--- src/rtl/key_turn_conditioner_pkg.sv ---
// Shared definitions for the key turn conditioner: default timing and request FSM states.
package key_turn_conditioner_pkg;

  localparam int unsigned DefDebounceCycles = 250000;
  localparam int unsigned DefDebCntBit      = 18;
  localparam int unsigned DefRepeatCycles   = 5000000;

  typedef enum logic [1:0] {
    StIdle  = 2'd0,
    StPendR = 2'd1,
    StPendL = 2'd2
  } req_state_e;

endpackage

--- src/rtl/key_turn_conditioner_debouncer.sv ---
// One key: 2-flop synchroniser, debounce counter, registered press pulse.
// Optional auto-repeat counter built when KEY_AUTO_REPEAT_EN is defined.
module key_turn_conditioner_debouncer
  import key_turn_conditioner_pkg::*;
#(
  parameter int unsigned DEBOUNCE_CYCLES = DefDebounceCycles,
  parameter int unsigned DEB_CNT_BIT     = DefDebCntBit,
  parameter int unsigned REPEAT_CYCLES   = DefRepeatCycles
) (
  input  logic clk_i,
  input  logic rst_ni,
  input  logic key_ni,
  output logic press_o
);

  localparam logic [DEB_CNT_BIT-1:0] CntMax = DEB_CNT_BIT'(DEBOUNCE_CYCLES - 1);

  logic                   sync1_q, sync2_q;
  logic                   stable_q, stable_d;
  logic                   press_q, press_d;
  logic [DEB_CNT_BIT-1:0] cnt_q, cnt_d;

  // Counter runs only while the synced level disagrees with the accepted level.
  always_comb begin
    stable_d = stable_q;
    cnt_d    = '0;
    press_d  = 1'b0;
    if (sync2_q != stable_q) begin
      if (cnt_q == CntMax) begin
        stable_d = sync2_q;
        press_d  = ~sync2_q;
      end else begin
        cnt_d = cnt_q + 1'b1;
      end
    end
  end

  always_ff @(posedge clk_i or negedge rst_ni) begin
    if (!rst_ni) begin
      sync1_q  <= 1'b1;
      sync2_q  <= 1'b1;
      stable_q <= 1'b1;
      press_q  <= 1'b0;
      cnt_q    <= '0;
    end else begin
      sync1_q  <= key_ni;
      sync2_q  <= sync1_q;
      stable_q <= stable_d;
      press_q  <= press_d;
      cnt_q    <= cnt_d;
    end
  end

`ifdef KEY_AUTO_REPEAT_EN
  localparam int unsigned RptW = (REPEAT_CYCLES > 2) ? $clog2(REPEAT_CYCLES) : 1;
  localparam logic [RptW-1:0] RptMax = RptW'(REPEAT_CYCLES - 1);

  logic [RptW-1:0] rpt_cnt_q, rpt_cnt_d;
  logic            rpt_q, rpt_d;

  always_comb begin
    rpt_cnt_d = '0;
    rpt_d     = 1'b0;
    if (!stable_q) begin
      if (rpt_cnt_q == RptMax) begin
        rpt_d = 1'b1;
      end else begin
        rpt_cnt_d = rpt_cnt_q + 1'b1;
      end
    end
  end

  always_ff @(posedge clk_i or negedge rst_ni) begin
    if (!rst_ni) begin
      rpt_cnt_q <= '0;
      rpt_q     <= 1'b0;
    end else begin
      rpt_cnt_q <= rpt_cnt_d;
      rpt_q     <= rpt_d;
    end
  end

  assign press_o = press_q | rpt_q;
`else
  if (REPEAT_CYCLES == 0) begin : g_rpt_chk
    $error("REPEAT_CYCLES must be nonzero");
  end

  assign press_o = press_q;
`endif

endmodule

--- src/rtl/key_turn_conditioner.sv ---
// Conditions KEY1/KEY3 into a single pending turn request consumed by game_tik.
// Auto-repeat of held keys is enabled by defining KEY_AUTO_REPEAT_EN.
module key_turn_conditioner
  import key_turn_conditioner_pkg::*;
#(
  parameter int unsigned DEBOUNCE_CYCLES = DefDebounceCycles,
  parameter int unsigned DEB_CNT_BIT     = DefDebCntBit,
  parameter int unsigned REPEAT_CYCLES   = DefRepeatCycles
) (
  input  logic clock_25,
  input  logic reset,
  input  logic key_right_n,
  input  logic key_left_n,
  input  logic game_tik,
  output logic right_P,
  output logic left_P
);

  logic       press_r, press_l;
  req_state_e state_q, state_d;

  key_turn_conditioner_debouncer #(
    .DEBOUNCE_CYCLES(DEBOUNCE_CYCLES),
    .DEB_CNT_BIT    (DEB_CNT_BIT),
    .REPEAT_CYCLES  (REPEAT_CYCLES)
  ) u_deb_right (
    .clk_i  (clock_25),
    .rst_ni (reset),
    .key_ni (key_right_n),
    .press_o(press_r)
  );

  key_turn_conditioner_debouncer #(
    .DEBOUNCE_CYCLES(DEBOUNCE_CYCLES),
    .DEB_CNT_BIT    (DEB_CNT_BIT),
    .REPEAT_CYCLES  (REPEAT_CYCLES)
  ) u_deb_left (
    .clk_i  (clock_25),
    .rst_ni (reset),
    .key_ni (key_left_n),
    .press_o(press_l)
  );

  // Tik consumes first; a lone press then overwrites; simultaneous presses cancel.
  always_comb begin
    state_d = state_q;
    if (game_tik) begin
      state_d = StIdle;
    end
    if (press_r && !press_l) begin
      state_d = StPendR;
    end else if (press_l && !press_r) begin
      state_d = StPendL;
    end
  end

  always_ff @(posedge clock_25 or negedge reset) begin
    if (!reset) begin
      state_q <= StIdle;
    end else begin
      state_q <= state_d;
    end
  end

  assign right_P = (state_q == StPendR);
  assign left_P  = (state_q == StPendL);

endmodule

--- config.mk ---
export PLATFORM = ihp-sg13g2
export DESIGN_NAME = key_turn_conditioner
export DESIGN_NICKNAME = d
export VERILOG_FILES = /design/src/rtl/key_turn_conditioner_pkg.sv /design/src/rtl/key_turn_conditioner_debouncer.sv /design/src/rtl/key_turn_conditioner.sv
export SDC_FILE = /design/constraint.sdc
export NUM_CORES = 1
export LEC_CHECK = 0
export BUFFER_PORTS_ARGS = -buffer_cell sg13g2_buf_4
export CAP_MARGIN = 20
export CORE_MARGIN = 20
export CORE_UTILIZATION = 50
export CTS_BUF_LIST = sg13g2_buf_16
export DETAILED_ROUTE_END_ITERATION = 7
export PLACE_DENSITY = 0.69
export SYNTH_ARGS = -nofsm -noshare
export SYNTH_HDL_FRONTEND = slang
export SYNTH_SLANG_ARGS = --single-unit
--- constraint.sdc ---
create_clock -name clock_25 -period 2.1 [get_ports clock_25]
set_input_delay 0.21 -clock clock_25 [delete_from_list [all_inputs] [get_ports clock_25]]
set_output_delay 0.21 -clock clock_25 [all_outputs]
set_load 0.01 [all_outputs]
; Word-level counts from Yosys, hierarchy flattened
; Cells that the tools add are included.
[totals]
out_inout_bits = 2
ff_bits = 46
in_bits = 5
wordCells = 39
[op_classes]
bitwise_logic = 2
eq_ne = 6
n_reduce_logical = 7
mux = 11
add_sub_neg = 2
[op_table]
columns = op, count
row1 = two-way mux 18 bit, 4
row2 = adder 18 x 1 -> 18 bit (second input constant), 2
row3 = == test 18 bit (second input constant), 2
row4 = two-way mux 2 bit, 3
row5 = two-way mux 1 bit, 4
row6 = AND reduction 2 bit, 2
row7 = nonzero test 3 bit, 1
row8 = == test 2 x 1 -> 1 bit (second input constant), 1
row9 = == test 2 bit (second input constant), 1
row10 = logical AND 1 bit, 2
row11 = logical NOT 1 bit, 2
row12 = != test 1 bit, 2
row13 = inverter 1 bit, 2

; Depth between registers and ports, before layout
; Gate-level depths: netlist of the first run.
[logic_depth]
ltp_word = 4
mapped_depth = 5
mapped_depth_nobuf = 4

; Cells and area by module
; From an unflattened synthesis of the first run, not the netlist that was laid out.
[hier_totals]
cells_unflattened = 226
area_unflattened_um2 = 4125.9
[by_module_without_submodules]
columns = module, n_inst, cells_per_inst, area_per_inst_um2, seq_area_each_um2
row1 = key_turn_conditioner_debouncer, 2, 107, 1968.6, 1077.8
row2 = key_turn_conditioner, 1, 12, 188.7, 98.0

; Worst setup path before layout of the first run
; Ideal clock, no wire load.
[synth_path]
path_kind = reg2reg
startpoint = reg u_deb_right.cnt_q[1]
endpoint = reg u_deb_right.cnt_q[17]
n_path_buf = 1
synth_period_minus_slack_ps = 1106
path_slack_ps = 994
t_arrival_ps = 968
setup_time_ps = 139
path_stages_with_launch = 6
required_ps = 1961
path_cell_list = dfrbpq_1 -> nand4_1 -> or4_1 -> buf_4 -> or3_1 -> a221oi_1
[synth_via]
elab_chain_len = 3
word_cells_on_any_way = 4
cone_classes = add/sub: 1 / eq/ne: 1 / mux: 2
[synth_rtl]
columns = item, line
row1 = from (decl), key_turn_conditioner_debouncer.sv:21  ; logic [DEB_CNT_BIT-1:0] cnt_q, cnt_d;
row2 = from (signal assigned), key_turn_conditioner_debouncer.sv:50  ; cnt_q <= cnt_d;
row3 = adder 18 x 1 -> 18 bit or == test 18 bit (tied branches), "key_turn_conditioner_debouncer.sv:33, key_turn_conditioner_debouncer.sv:29"
row4 = two-way mux 18 bit *, key_turn_conditioner_debouncer.sv:29  ; if (cnt_q == CntMax) begin
row5 = two-way mux 18 bit *, key_turn_conditioner_debouncer.sv:28  ; if (sync2_q != stable_q) begin
row6 = named net u_deb_right.cnt_d[17], key_turn_conditioner_debouncer.sv:21
; The timed path passes the listed nets; every way through them passes the cells marked *.
; A chain may end at the register's enable or synchronous reset.

; Final worst setup path of the first run
[layout_path]
startpoint = reg u_deb_right.cnt_q[0]
endpoint = reg u_deb_right.cnt_q[17]
; Same word-level chain as after synthesis.

==> results.ini, run 1 <==
[outcome]
status = finished, final reports clean

[finish]
top_regs = u_deb_left.cnt_q (18), u_deb_right.cnt_q (18), state_q (2)
finish.utilization_pct = 58.8
diodes = 0
finalNetCount = 251
fin_area_um2 = 4590
syn_to_final_growth_pct = 12.6
drive_gt1_share_pct = 6.10

[power_and_ir_drop]
leakage_uw = 0.232
ir_worst_vdd_mv = 2.69
power_density_nw_per_um2 = 462

[yosys]
syn_area_um2 = 4080
synth_nets = 232
ys_types = 26
synth_area_per_cell_um2 = 18.0
synthTopCellsByArea = dfrbpq_1, xnor2_1, nor2_1, nor4_1, xor2_1
synth.top_cell.area_share_pct = 55.3
yosysWarnings = 1
synth_cells = 227
synth_top_cell_by_area = dfrbpq_1
ys_seq_elements = 46
yosysSeqAreaShare_pct = 55.3

[critical_path]
r2r_slack_ns = 0.83
worstPathArrival_ns = 1.29
worst-path-max-fanout = 7
startpoint_type = flop
cp-end-kind = flop
cp.required_ns = 2.11
critical_path_class = flop to flop

[sta]
tns_ns = 0
drv_fanout = 0
period_share_pct = 60.6
fmax_ghz = 0.785
finalHoldViolCount = 0
finalClockSkew_ns = 0.00137
grt_setup_unrepaired = no
worst_slew_pin_slew_ns = 0.275
setup_violations = 0
finalMaxSlewViolations = 0
period_minus_slack_ns = 1.27
slew_headroom_pct = 89.0

[placement]
routabilityCongestion = 0.466
port_buffers = 6
place_hpwl_um = 3920
place_area_um2 = 4170

[clock_tree]
clockBufferDepth = 2
cts_setup_buffers = 0
clock_sinks = 46
cts.reportedPaths.clkPinSlew_ns = 0.02
cts-root-buf = buf_16
cts_resized = 0
cts_max_level = 3
cts_inserted_buffers = 9
cts_tree = done
insertion_delay_ns = 0.16
ctsHoldBuffers = 0

[global_routing]
grt_pass1_wl_um = 9520
grt_max_degree = 9
grtUsageTotal_pct = 4.84
first_global_vias = 1697
grt_overflow = 0
antenna_found_initial = 0

[routing]
vias_per_cell = 6.57
ant_nets = 0
drc_errors = 0
detail_route.first_pass.iterations = 4
drt_wl_total_um = 5530
routedWlPerCell_um = 22.5
drt_iter0_markers = 58
vias = 1615

[die]
pin_count = 7
nWellTaps = 0
die_area_um2 = 17000
rows = 23
fp.dieH_um = 130
core_area_um2 = 7800
initial_core_util_pct = 52.2
die_x_um = 130

[job]
drv_cap = 0

[min_path]
worstHoldPathType = input port to flop

==> layout make-up <==
cell class | count | area [µm²]
clock buffer | 9 | 408
clock inverter | 2 | 10.9
fill | 374 | 3220
inverter | 11 | 59.9
multi-input combinational | 162 | 1700
sequential | 46 | 2250
timing repair buffer | 16 | 160
==> placed cells by master (no fill, tap or decap), drive strengths merged, types with 7 or more instances in the layout <==
cell / n
nor3: 11
a221oi: 7
xnor2: 15
buf: 25
nor4: 12
inv: 13
xor2: 8
or3: 8
nand3: 10
o21ai: 10
dfrbpq: 46
nand2: 15
nor2: 26
nand2b: 7
nand4: 8
==> Yosys cell counts <==
cell,number
inv_1,11
a21o_1,1
nand4_1,8
or2_1,2
xnor2_1,15
a21oi_1,4
o21ai_1,10
nand3_1,10
nor4_1,12
mux2_1,3
or3_1,8
nor2_1,26
nand2_1,15
nor2b_1,4
xor2_1,8
nand3b_1,1
nor3_1,11
and4_1,4
or4_1,3
dfrbpq_1,46
a221oi_1,7
nand2b_1,7
and2_1,3
buf_1,6
buf_2,1
buf_4,1
==> path summary, 6_finish.rpt <==
kind / startpoint / endpoint / cells after the start
worst max register to register: u_deb_right.cnt_q[0] / u_deb_right.cnt_q[17] / 4
worst min-delay path: key_right_n / u_deb_right.sync1_q / 2
worst max-delay path: u_deb_right.cnt_q[0] / u_deb_right.cnt_q[17] / 4
worst min register to register: u_deb_right.sync1_q / u_deb_right.sync2_q / 0
min in group asynchronous: reset / u_deb_right.stable_q / 1
max in group asynchronous: reset / u_deb_left.cnt_q[2] / 3
==> power by group <==
group	switching, µW	total [µW]	internal (µW)
clock	252	876	624
sequential	8.62	1210	1200
combinational	21.8	34.7	12.9
total	282	2120	1840
==> worst max-delay path, stage by stage (launching register included) <==
cell,delay (ns)
dfrbpq_1,0.23
nand4_1,0.25
or4_1,0.35
or3_1,0.16
a221oi_1,0.14
==> metrics by stage <==
| step | worst slack (ns) | cells | hold WS (ns) | power [µW] |
|---|---|---|---|---|
| global placement | 0.860 | 235 | 0.184 | 1250 |
| global route | 0.715 | 246 | 0.155 | 2170 |
| floorplan | 0.994 | 227 | 0.184 | 1230 |
| finish | 0.827 | 246 | 0.169 | 2120 |
| CTS | 0.829 | 246 | 0.157 | 2130 |
| detailed placement | 0.830 | 235 | 0.188 | 1250 |
==> metal layers <==
layer	wire length, µm	part of all wire [%]	up-vias	global-route usage (%)
Metal5	0	0	-	0
Metal3	2600	47	12	7.62
Metal4	38	0.69	0	0
Metal2	2900	52	724	12.4
Metal1	-	-	879	-
==> kinds of logic (layout without fill, tap and decap cells) <==
family                 after synthesis  count (layout)  share of synthesized area, %
AO/OA/AOI/OAI                       22              22                          5.92
XOR/XNOR                            23              23                          8.19
buffers and inverters               19              38                          3.12
flip-flops                          46              46                          55.3
multiplexers                         3               3                          1.34
AND/OR/NAND/NOR                    114             114                          26.2
No activity file was read; power rests on OpenSTA's default activity.
==> run 2, diff against run 1 <==
--- a/config.mk
+++ b/config.mk
@@ -5,6 +5,7 @@
 export SDC_FILE = /design/constraint.sdc
 export NUM_CORES = 1
 export LEC_CHECK = 0
+export ABC_AREA = 1
 export BUFFER_PORTS_ARGS = -buffer_cell sg13g2_buf_4
 export CAP_MARGIN = 20
 export CORE_MARGIN = 20
==> constraint.sdc (replaced) <==
create_clock -name clock_25 -period 1.3 [get_ports clock_25]
set_input_delay 0.13 -clock clock_25 [delete_from_list [all_inputs] [get_ports clock_25]]
set_output_delay 0.13 -clock clock_25 [all_outputs]
set_load 0.01 [all_outputs]
==> results.ini, run 2 <==
[yosys]
synth_area_per_cell_um2 = 16.4  ; was 18.0 µm²
synth_top_cell_by_area = dfrbpq_1  ; unchanged
yosysWarnings = 1  ; unchanged
ys_types = 20  ; was 26
synthTopCellsByCount = dfrbpq_1, nor2_1, inv_1, nor3_1, nand2_1  ; was dfrbpq_1, nor2_1, nand2_1, xnor2_1, nor4_1
synth_cells = 228  ; was 227
syn_area_um2 = 3740  ; was 4080 µm²
synthTopCellsByArea = dfrbpq_1, nor2_1, nor3_1, inv_1, nand2_1  ; was dfrbpq_1, xnor2_1, nor2_1, nor4_1, xor2_1
synth_nets = 233  ; was 232
synth.top_cell.area_share_pct = 60.2  ; was 55.3%
ys_seq_elements = 46  ; unchanged
synth.most_common_cell = dfrbpq_1  ; unchanged
ys.flop_type = dfrbpq_1  ; unchanged
yosysSeqAreaShare_pct = 60.2  ; was 55.3%

[routing]
metal2_length_um = 2840  ; was 2900 µm
wl_metal4_um = 108  ; was 38 µm
vias = 1606  ; was 1615
drc_errors = 0  ; unchanged
drt_wl_total_um = 5210  ; was 5530 µm
vias_per_cell = 5.74  ; was 6.57
ant_nets = 0  ; unchanged
metal3_wirelength_um = 2260  ; was 2600 µm
drt_iter0_markers = 78  ; was 58
detail_route.first_pass.iterations = 4  ; unchanged
routedWlPerCell_um = 18.6  ; was 22.5 µm

[finish]
finalNetCount = 281  ; was 251
final_common_cell = dfrbpq_1  ; unchanged
layout_common_cells = dfrbpq_1, inv_1, nor2_1, nor3_1, buf_1  ; was dfrbpq_1, nor2_1, nand2_1, xnor2_1, inv_1
diodes = 0  ; unchanged
drive_gt1_share_pct = 19.6  ; was 6.10%
fin_area_um2 = 4600  ; was 4590 µm²
finish.utilization_pct = 64.4  ; was 58.8%
syn_to_final_growth_pct = 23.0  ; was 12.6%
top_regs = u_deb_left.cnt_q (18), u_deb_right.cnt_q (18), state_q (2)  ; unchanged

[placement]
port_buffers = 6  ; unchanged
place_hpwl_um = 3580  ; was 3920 µm
place_area_um2 = 4010  ; was 4170 µm²
place_ws_ns = -0.0332  ; was 0.830 ns
routabilityCongestion = 0.479  ; was 0.466

[global_routing]
antenna_found_initial = 0  ; unchanged
first_global_vias = 1612  ; was 1697
grt_pass1_wl_um = 8630  ; was 9520 µm
grt_max_degree = 9  ; unchanged
grt_overflow = 0  ; unchanged
grtUsageTotal_pct = 4.85  ; was 4.84%

[sta]
period_minus_slack_ns = 1.32  ; was 1.27 ns
slew_headroom_pct = 92.6  ; was 89.0%
finalMaxSlewViolations = 0  ; unchanged
layout_setup_ws_ns = -0.0230  ; was 0.827 ns
fmax_ghz = 0.756  ; was 0.785 GHz
setup_violations = 4  ; was 0
finalClockSkew_ns = 0.00243  ; was 0.00137 ns
finalHoldViolCount = 0  ; unchanged
worst_slew_pin_slew_ns = 0.186  ; was 0.275 ns
tns_ns = -0.0629  ; was 0 ns
period_share_pct = 102  ; was 60.6%
drv_fanout = 0  ; unchanged
grt_setup_unrepaired = yes  ; was no

[critical_path]
r2r_slack_ns = -0.02  ; was 0.83 ns
critical_path_class = flop to flop  ; unchanged
startpoint_type = flop  ; unchanged
cp.required_ns = 1.34  ; was 2.11 ns
crit_start = u_deb_left.cnt_q[0]  ; was u_deb_right.cnt_q[0]
worstPathArrival_ns = 1.36  ; was 1.29 ns
worst-path-max-fanout = 5  ; was 7
cp-end-kind = flop  ; unchanged
rr_startpoint = u_deb_left.cnt_q[0]  ; was u_deb_right.cnt_q[0]

[power_and_ir_drop]
power_density_nw_per_um2 = 750  ; was 462 nW/µm²
ir_worst_vdd_mv = 7.64  ; was 2.69 mV
leakage_uw = 0.189  ; was 0.232 µW
power.total_uw = 3450  ; was 2120 µW

[die]
initial_core_util_pct = 52.4  ; was 52.2%
die_area_um2 = 16000  ; was 17000 µm²
die_x_um = 127  ; was 130 µm
nWellTaps = 0  ; unchanged
pin_count = 7  ; unchanged
core_area_um2 = 7150  ; was 7800 µm²
fp.dieH_um = 127  ; was 130 µm
rows = 22  ; was 23

[clock_tree]
cts.reportedPaths.clkPinSlew_ns = 0.02  ; about the same
insertion_delay_ns = 0.16  ; about the same
cts_inserted_buffers = 9  ; unchanged
ctsHoldBuffers = 0  ; unchanged
clockBufferDepth = 2  ; unchanged
cts_tree = done  ; unchanged
cts_max_level = 3  ; unchanged
cts-root-buf = buf_16  ; unchanged
clock_sinks = 46  ; unchanged

[min_path]
hp-start = key_right_n  ; unchanged
worstHoldPathType = input port to flop  ; unchanged

[job]
drv_cap = 0  ; unchanged

[outcome]
status = finished with violations  ; was finished, final reports clean
violations = setup timing

==> run 2: cell types whose count changed after synthesis, moves of 4 or more <==
cell      before  now
nor2_1        26   43
or3_1          8    0
a221oi_1       7    0
inv_1         11   40
nor3_2         0    6
xor2_1         8    2
buf_1          6    2
nand2b_1       7    3
nor4_1        12    6
nand3_1       10    2
nor3_1        11   34
o21ai_1       10    5
xnor2_1       15    0
==> run 2: critical path: stages, from the launching register on <==
cell and delay, ns:
dfrbpq_2 0.19, nand2_2 0.06, nor3_2 0.09, nand4_1 0.15
nor3_2 0.10, nand4_1 0.16, nor3_2 0.17, nand3_1 0.13
nand2_1 0.05, nand2_1 0.06, nor2_2 0.05
==> run 2: path summary, 6_finish.rpt <==
| kind | end | depth (start not counted) |
|---|---|---|
| worst max register to register | u_deb_left.cnt_q[17] | 10 |
| worst min-delay path | u_deb_right.sync1_q | 2 |
| worst min register to register | u_deb_right.sync2_q | 0 |
| worst max-delay path | u_deb_left.cnt_q[17] | 10 |
| max in group asynchronous | u_deb_right.press_o | 3 |
| min in group asynchronous | u_deb_left.cnt_q[0] | 1 |
==> run 2: kinds of logic (layout without fill, tap and decap cells) <==
group                     after synthesis  count (layout)  share of synthesized area [%]
and+or+nand+nor                       131             131                           31.1
DFF                                    46              46                           60.2
AOI/OAI and AO/OA                       7               7                           1.70
buffers and inverters                  42              94                           6.21
xor gates and xnor gates                2               2                          0.776
==> run 2: final cells by class <==
type                            count  area [µm²]
Multi-Input combinational cell    140        1340
Clock buffer                        9         408
Inverter                           40         227
Sequential cell                    46        2260
Clock inverter                      6        32.7
Timing Repair Buffer               39         337
Fill cell                         345        2540
==> run 2: stage by stage <==
stage,hold WS [ns],instances
floorplan,0.181,228
global placement,0.185,258
detailed placement,0.184,258
CTS,0.0759,280
global route,0.0741,280
finish,0.0864,280
==> run 2: per-layer routing <==
| metal | up-vias | GRT usage (%) | part of all wire [%] |
|---|---|---|---|
| Metal1 | 879 | - | - |
| Metal2 | 703 | 12.5 | 54 |
| Metal3 | 24 | 7.50 | 43 |
| Metal4 | 0 | 0 | 2.1 |
| Metal5 | - | 0 | 0 |
==> run 2: report_power, final <==
part	total [µW]	switching, µW	internal [µW]
clock network	1440	423	1020
registers	1940	6.46	1940
logic	65.7	43.0	22.7
total	3450	473	2980
==> run 2: repair_timing <==
action                                 in CTS  in global routing
resized for setup                           7                 19
gates cloned                                0                  0
endpoints found under the hold margin       0                  0
setup endpoints to repair                   5                 16
pin swaps                                   3                  7
setup buffers                               7                  4
==> run 3, diff against run 2 <==
--- a/config.mk
+++ b/config.mk
@@ -10,7 +10,6 @@
 export CAP_MARGIN = 20
 export CORE_MARGIN = 20
 export CORE_UTILIZATION = 50
-export CTS_BUF_LIST = sg13g2_buf_16
 export DETAILED_ROUTE_END_ITERATION = 7
 export PLACE_DENSITY = 0.69
 export SYNTH_ARGS = -nofsm -noshare
==> results.ini, run 3 (synthesized netlist as in run 2, its figures left out) <==
[clock_tree]
clock_sinks = 46  ; unchanged
cts_tree = done  ; unchanged
cts_inserted_buffers = 9  ; unchanged
cts-root-buf = buf_4  ; was buf_16
cts_max_level = 3  ; unchanged
clockBufferDepth = 2  ; unchanged
cts.reportedPaths.clkPinSlew_ns = 0.04  ; was 0.02 ns
insertion_delay_ns = 0.23  ; was 0.16 ns

[critical_path]
critical_path_class = flop to flop  ; unchanged
path_delay_family = simple AND/OR/NAND/NOR gates  ; unchanged
timing.critical_path.mode_cell = nor3_2  ; unchanged
worstPathArrival_ns = 1.45  ; was 1.36 ns
worst-path-max-fanout = 5  ; unchanged
cp_num_buf_inv = 1  ; was 0
crit_start = u_deb_left.cnt_q[2]  ; was u_deb_left.cnt_q[0]
slowest_stage = dfrbpq_1  ; was dfrbpq_2
cp.required_ns = 1.41  ; was 1.34 ns
startpoint_type = flop  ; unchanged
r2r_slack_ns = -0.04  ; was -0.02 ns
cp-end-kind = flop  ; unchanged
cpPeakStageDelay_ns = 0.19  ; about the same
rr_startpoint = u_deb_left.cnt_q[2]  ; was u_deb_left.cnt_q[0]
cp_cell_sequence = inv_2, nor3_2, nand4_1, nor3_2, nand4_1, nor3_2, nand3_1, nand2_1, nand2_1, nor2_2  ; was nand2_2, nor3_2, nand4_1, nor3_2, nand4_1, nor3_2, nand3_1, nand2_1, nand2_1, nor2_2

[die]
fp.dieH_um = 127  ; unchanged
die_area_um2 = 16000  ; unchanged
initial_core_util_pct = 52.4  ; unchanged
core_area_um2 = 7150  ; unchanged
die_x_um = 127  ; unchanged
nWellTaps = 0  ; unchanged
rows = 22  ; unchanged
pin_count = 7  ; unchanged

[outcome]
status = finished with violations  ; unchanged
violations = setup timing  ; unchanged

[sta]
timing.hold.ws_ns = 0.0948  ; was 0.0864 ns
finalHoldViolCount = 0  ; unchanged
slew_headroom_pct = 92.4  ; was 92.6%
layout_setup_ws_ns = -0.0448  ; was -0.0230 ns
period_minus_slack_ns = 1.34  ; was 1.32 ns
grt_setup_unrepaired = yes  ; unchanged
finalMaxSlewViolations = 0  ; unchanged
setup_violations = 5  ; was 4
fmax_ghz = 0.744  ; was 0.756 GHz
period_share_pct = 103  ; was 102%
tns_ns = -0.113  ; was -0.0629 ns
finalClockSkew_ns = 0.00612  ; was 0.00243 ns
drv_fanout = 0  ; unchanged
worst_slew_pin_slew_ns = 0.190  ; was 0.186 ns

[finish]
syn_to_final_growth_pct = 16.8  ; was 23.0%
final_common_cell = dfrbpq_1  ; unchanged
fin_area_um2 = 4370  ; was 4600 µm²
layout_common_cells = dfrbpq_1, nor2_1, inv_1, nor3_1, buf_1  ; was dfrbpq_1, inv_1, nor2_1, nor3_1, buf_1
diodes = 0  ; unchanged
finalNetCount = 284  ; was 281
finish.utilization_pct = 61.2  ; was 64.4%
top_regs = u_deb_left.cnt_q (18), u_deb_right.cnt_q (18), state_q (2)  ; unchanged
drive_gt1_share_pct = 20.1  ; was 19.6%
fill_cells = 366  ; was 345

[placement]
place_ws_ns = -0.0332  ; unchanged
place_hpwl_um = 3580  ; unchanged
port_buffers = 6  ; unchanged
place_area_um2 = 4010  ; unchanged
routabilityCongestion = 0.479  ; unchanged

[routing]
drt_wl_total_um = 5090  ; was 5210 µm
ant_nets = 0  ; unchanged
drt_iter0_markers = 59  ; was 78
metal2_length_um = 2730  ; was 2840 µm
wl_metal4_um = 124  ; was 108 µm
vias_per_cell = 5.59  ; was 5.74
routedWlPerCell_um = 18.0  ; was 18.6 µm
detail_route.first_pass.iterations = 4  ; unchanged
vias = 1582  ; was 1606
drc_errors = 0  ; unchanged
metal3_wirelength_um = 2240  ; was 2260 µm

[power_and_ir_drop]
power_density_nw_per_um2 = 594  ; was 750 nW/µm²
ir_worst_vdd_mv = 8.65  ; was 7.64 mV
leakage_uw = 0.195  ; was 0.189 µW

[global_routing]
grtUsageTotal_pct = 4.66  ; was 4.85%
grt_overflow = 0  ; unchanged
first_global_vias = 1614  ; was 1612
antenna_found_initial = 0  ; unchanged
grt_max_degree = 9  ; unchanged
grt_pass1_wl_um = 8360  ; was 8630 µm

[job]
drv_cap = 0  ; unchanged

[min_path]
worstHoldPathType = input port to asynchronous set/reset pin  ; was input port to flop

-- run 3: cell types whose count changed in the layout (fill, tap and decap cells not counted), sizes merged --
| cell | previous run | this run |
|---|---|---|
| buf | 48 | 53 |
| inv | 46 | 42 |
| dlygate4sd3 | 0 | 2 |
-- run 3: final timing paths --
check                                  endpoint  depth (start not counted)
min in group clock_25                state_q[0]                          3
min reg2reg                 u_deb_right.sync2_q                          0
max                        u_deb_left.cnt_q[17]                         10
max reg2reg                u_deb_left.cnt_q[17]                         10
max in group asynchronous  u_deb_right.cnt_q[3]                          3
min                         u_deb_left.cnt_q[1]                          1
-- run 3: repair_timing --
item	4_1_cts	5_1_grt
hold endpoints to repair	0	2
setup buffers	10	4
hold buffers	0	2
resized for setup	5	23
cloned	0	0
setup endpoints to repair	5	17
pin swaps	2	9
-- run 3: worst reg2reg max path, stage delays in order (launching register included) --
cell and delay, ns:
dfrbpq_1 0.19, inv_2 0.04, nor3_2 0.11, nand4_1 0.15, nor3_2 0.10, nand4_1 0.16, nor3_2 0.19, nand3_1 0.12
nand2_1 0.05, nand2_1 0.06, nor2_2 0.05
-- run 3: where the power goes --
part | switching [µW] | internal [µW] | total [µW]
clock | 302 | 293 | 595
sequential | 6.37 | 1930 | 1930
combinational | 43.3 | 25.9 | 69.2
-- run 3: layout make-up --
class | count | area [µm²] | area share [%]
clock buffers | 13 | 160 | 3.65
multi-input cells | 140 | 1330 | 30.4
repair buffers | 42 | 383 | 8.76
clock inverters | 2 | 10.9 | 0.249
inverters | 40 | 225 | 5.15
flip-flops and latches | 46 | 2260 | 51.8
-- run 3: routing by layer --
layer | part of all wire, % | track usage (%) | vias to the layer above
Metal2 | 54 | 11.4 | 680
Metal1 | - | - | 878
Metal3 | 44 | 7.68 | 24
Metal5 | 0 | 0 | -
Metal4 | 2.4 | 0 | 0
-- run 3: stage by stage --
step	total power [µW]	instances
final	2600	283
after global routing	2670	283
after CTS	2610	283
after detailed placement	2020	258
after global placement	2020	258
after floorplan	1980	228
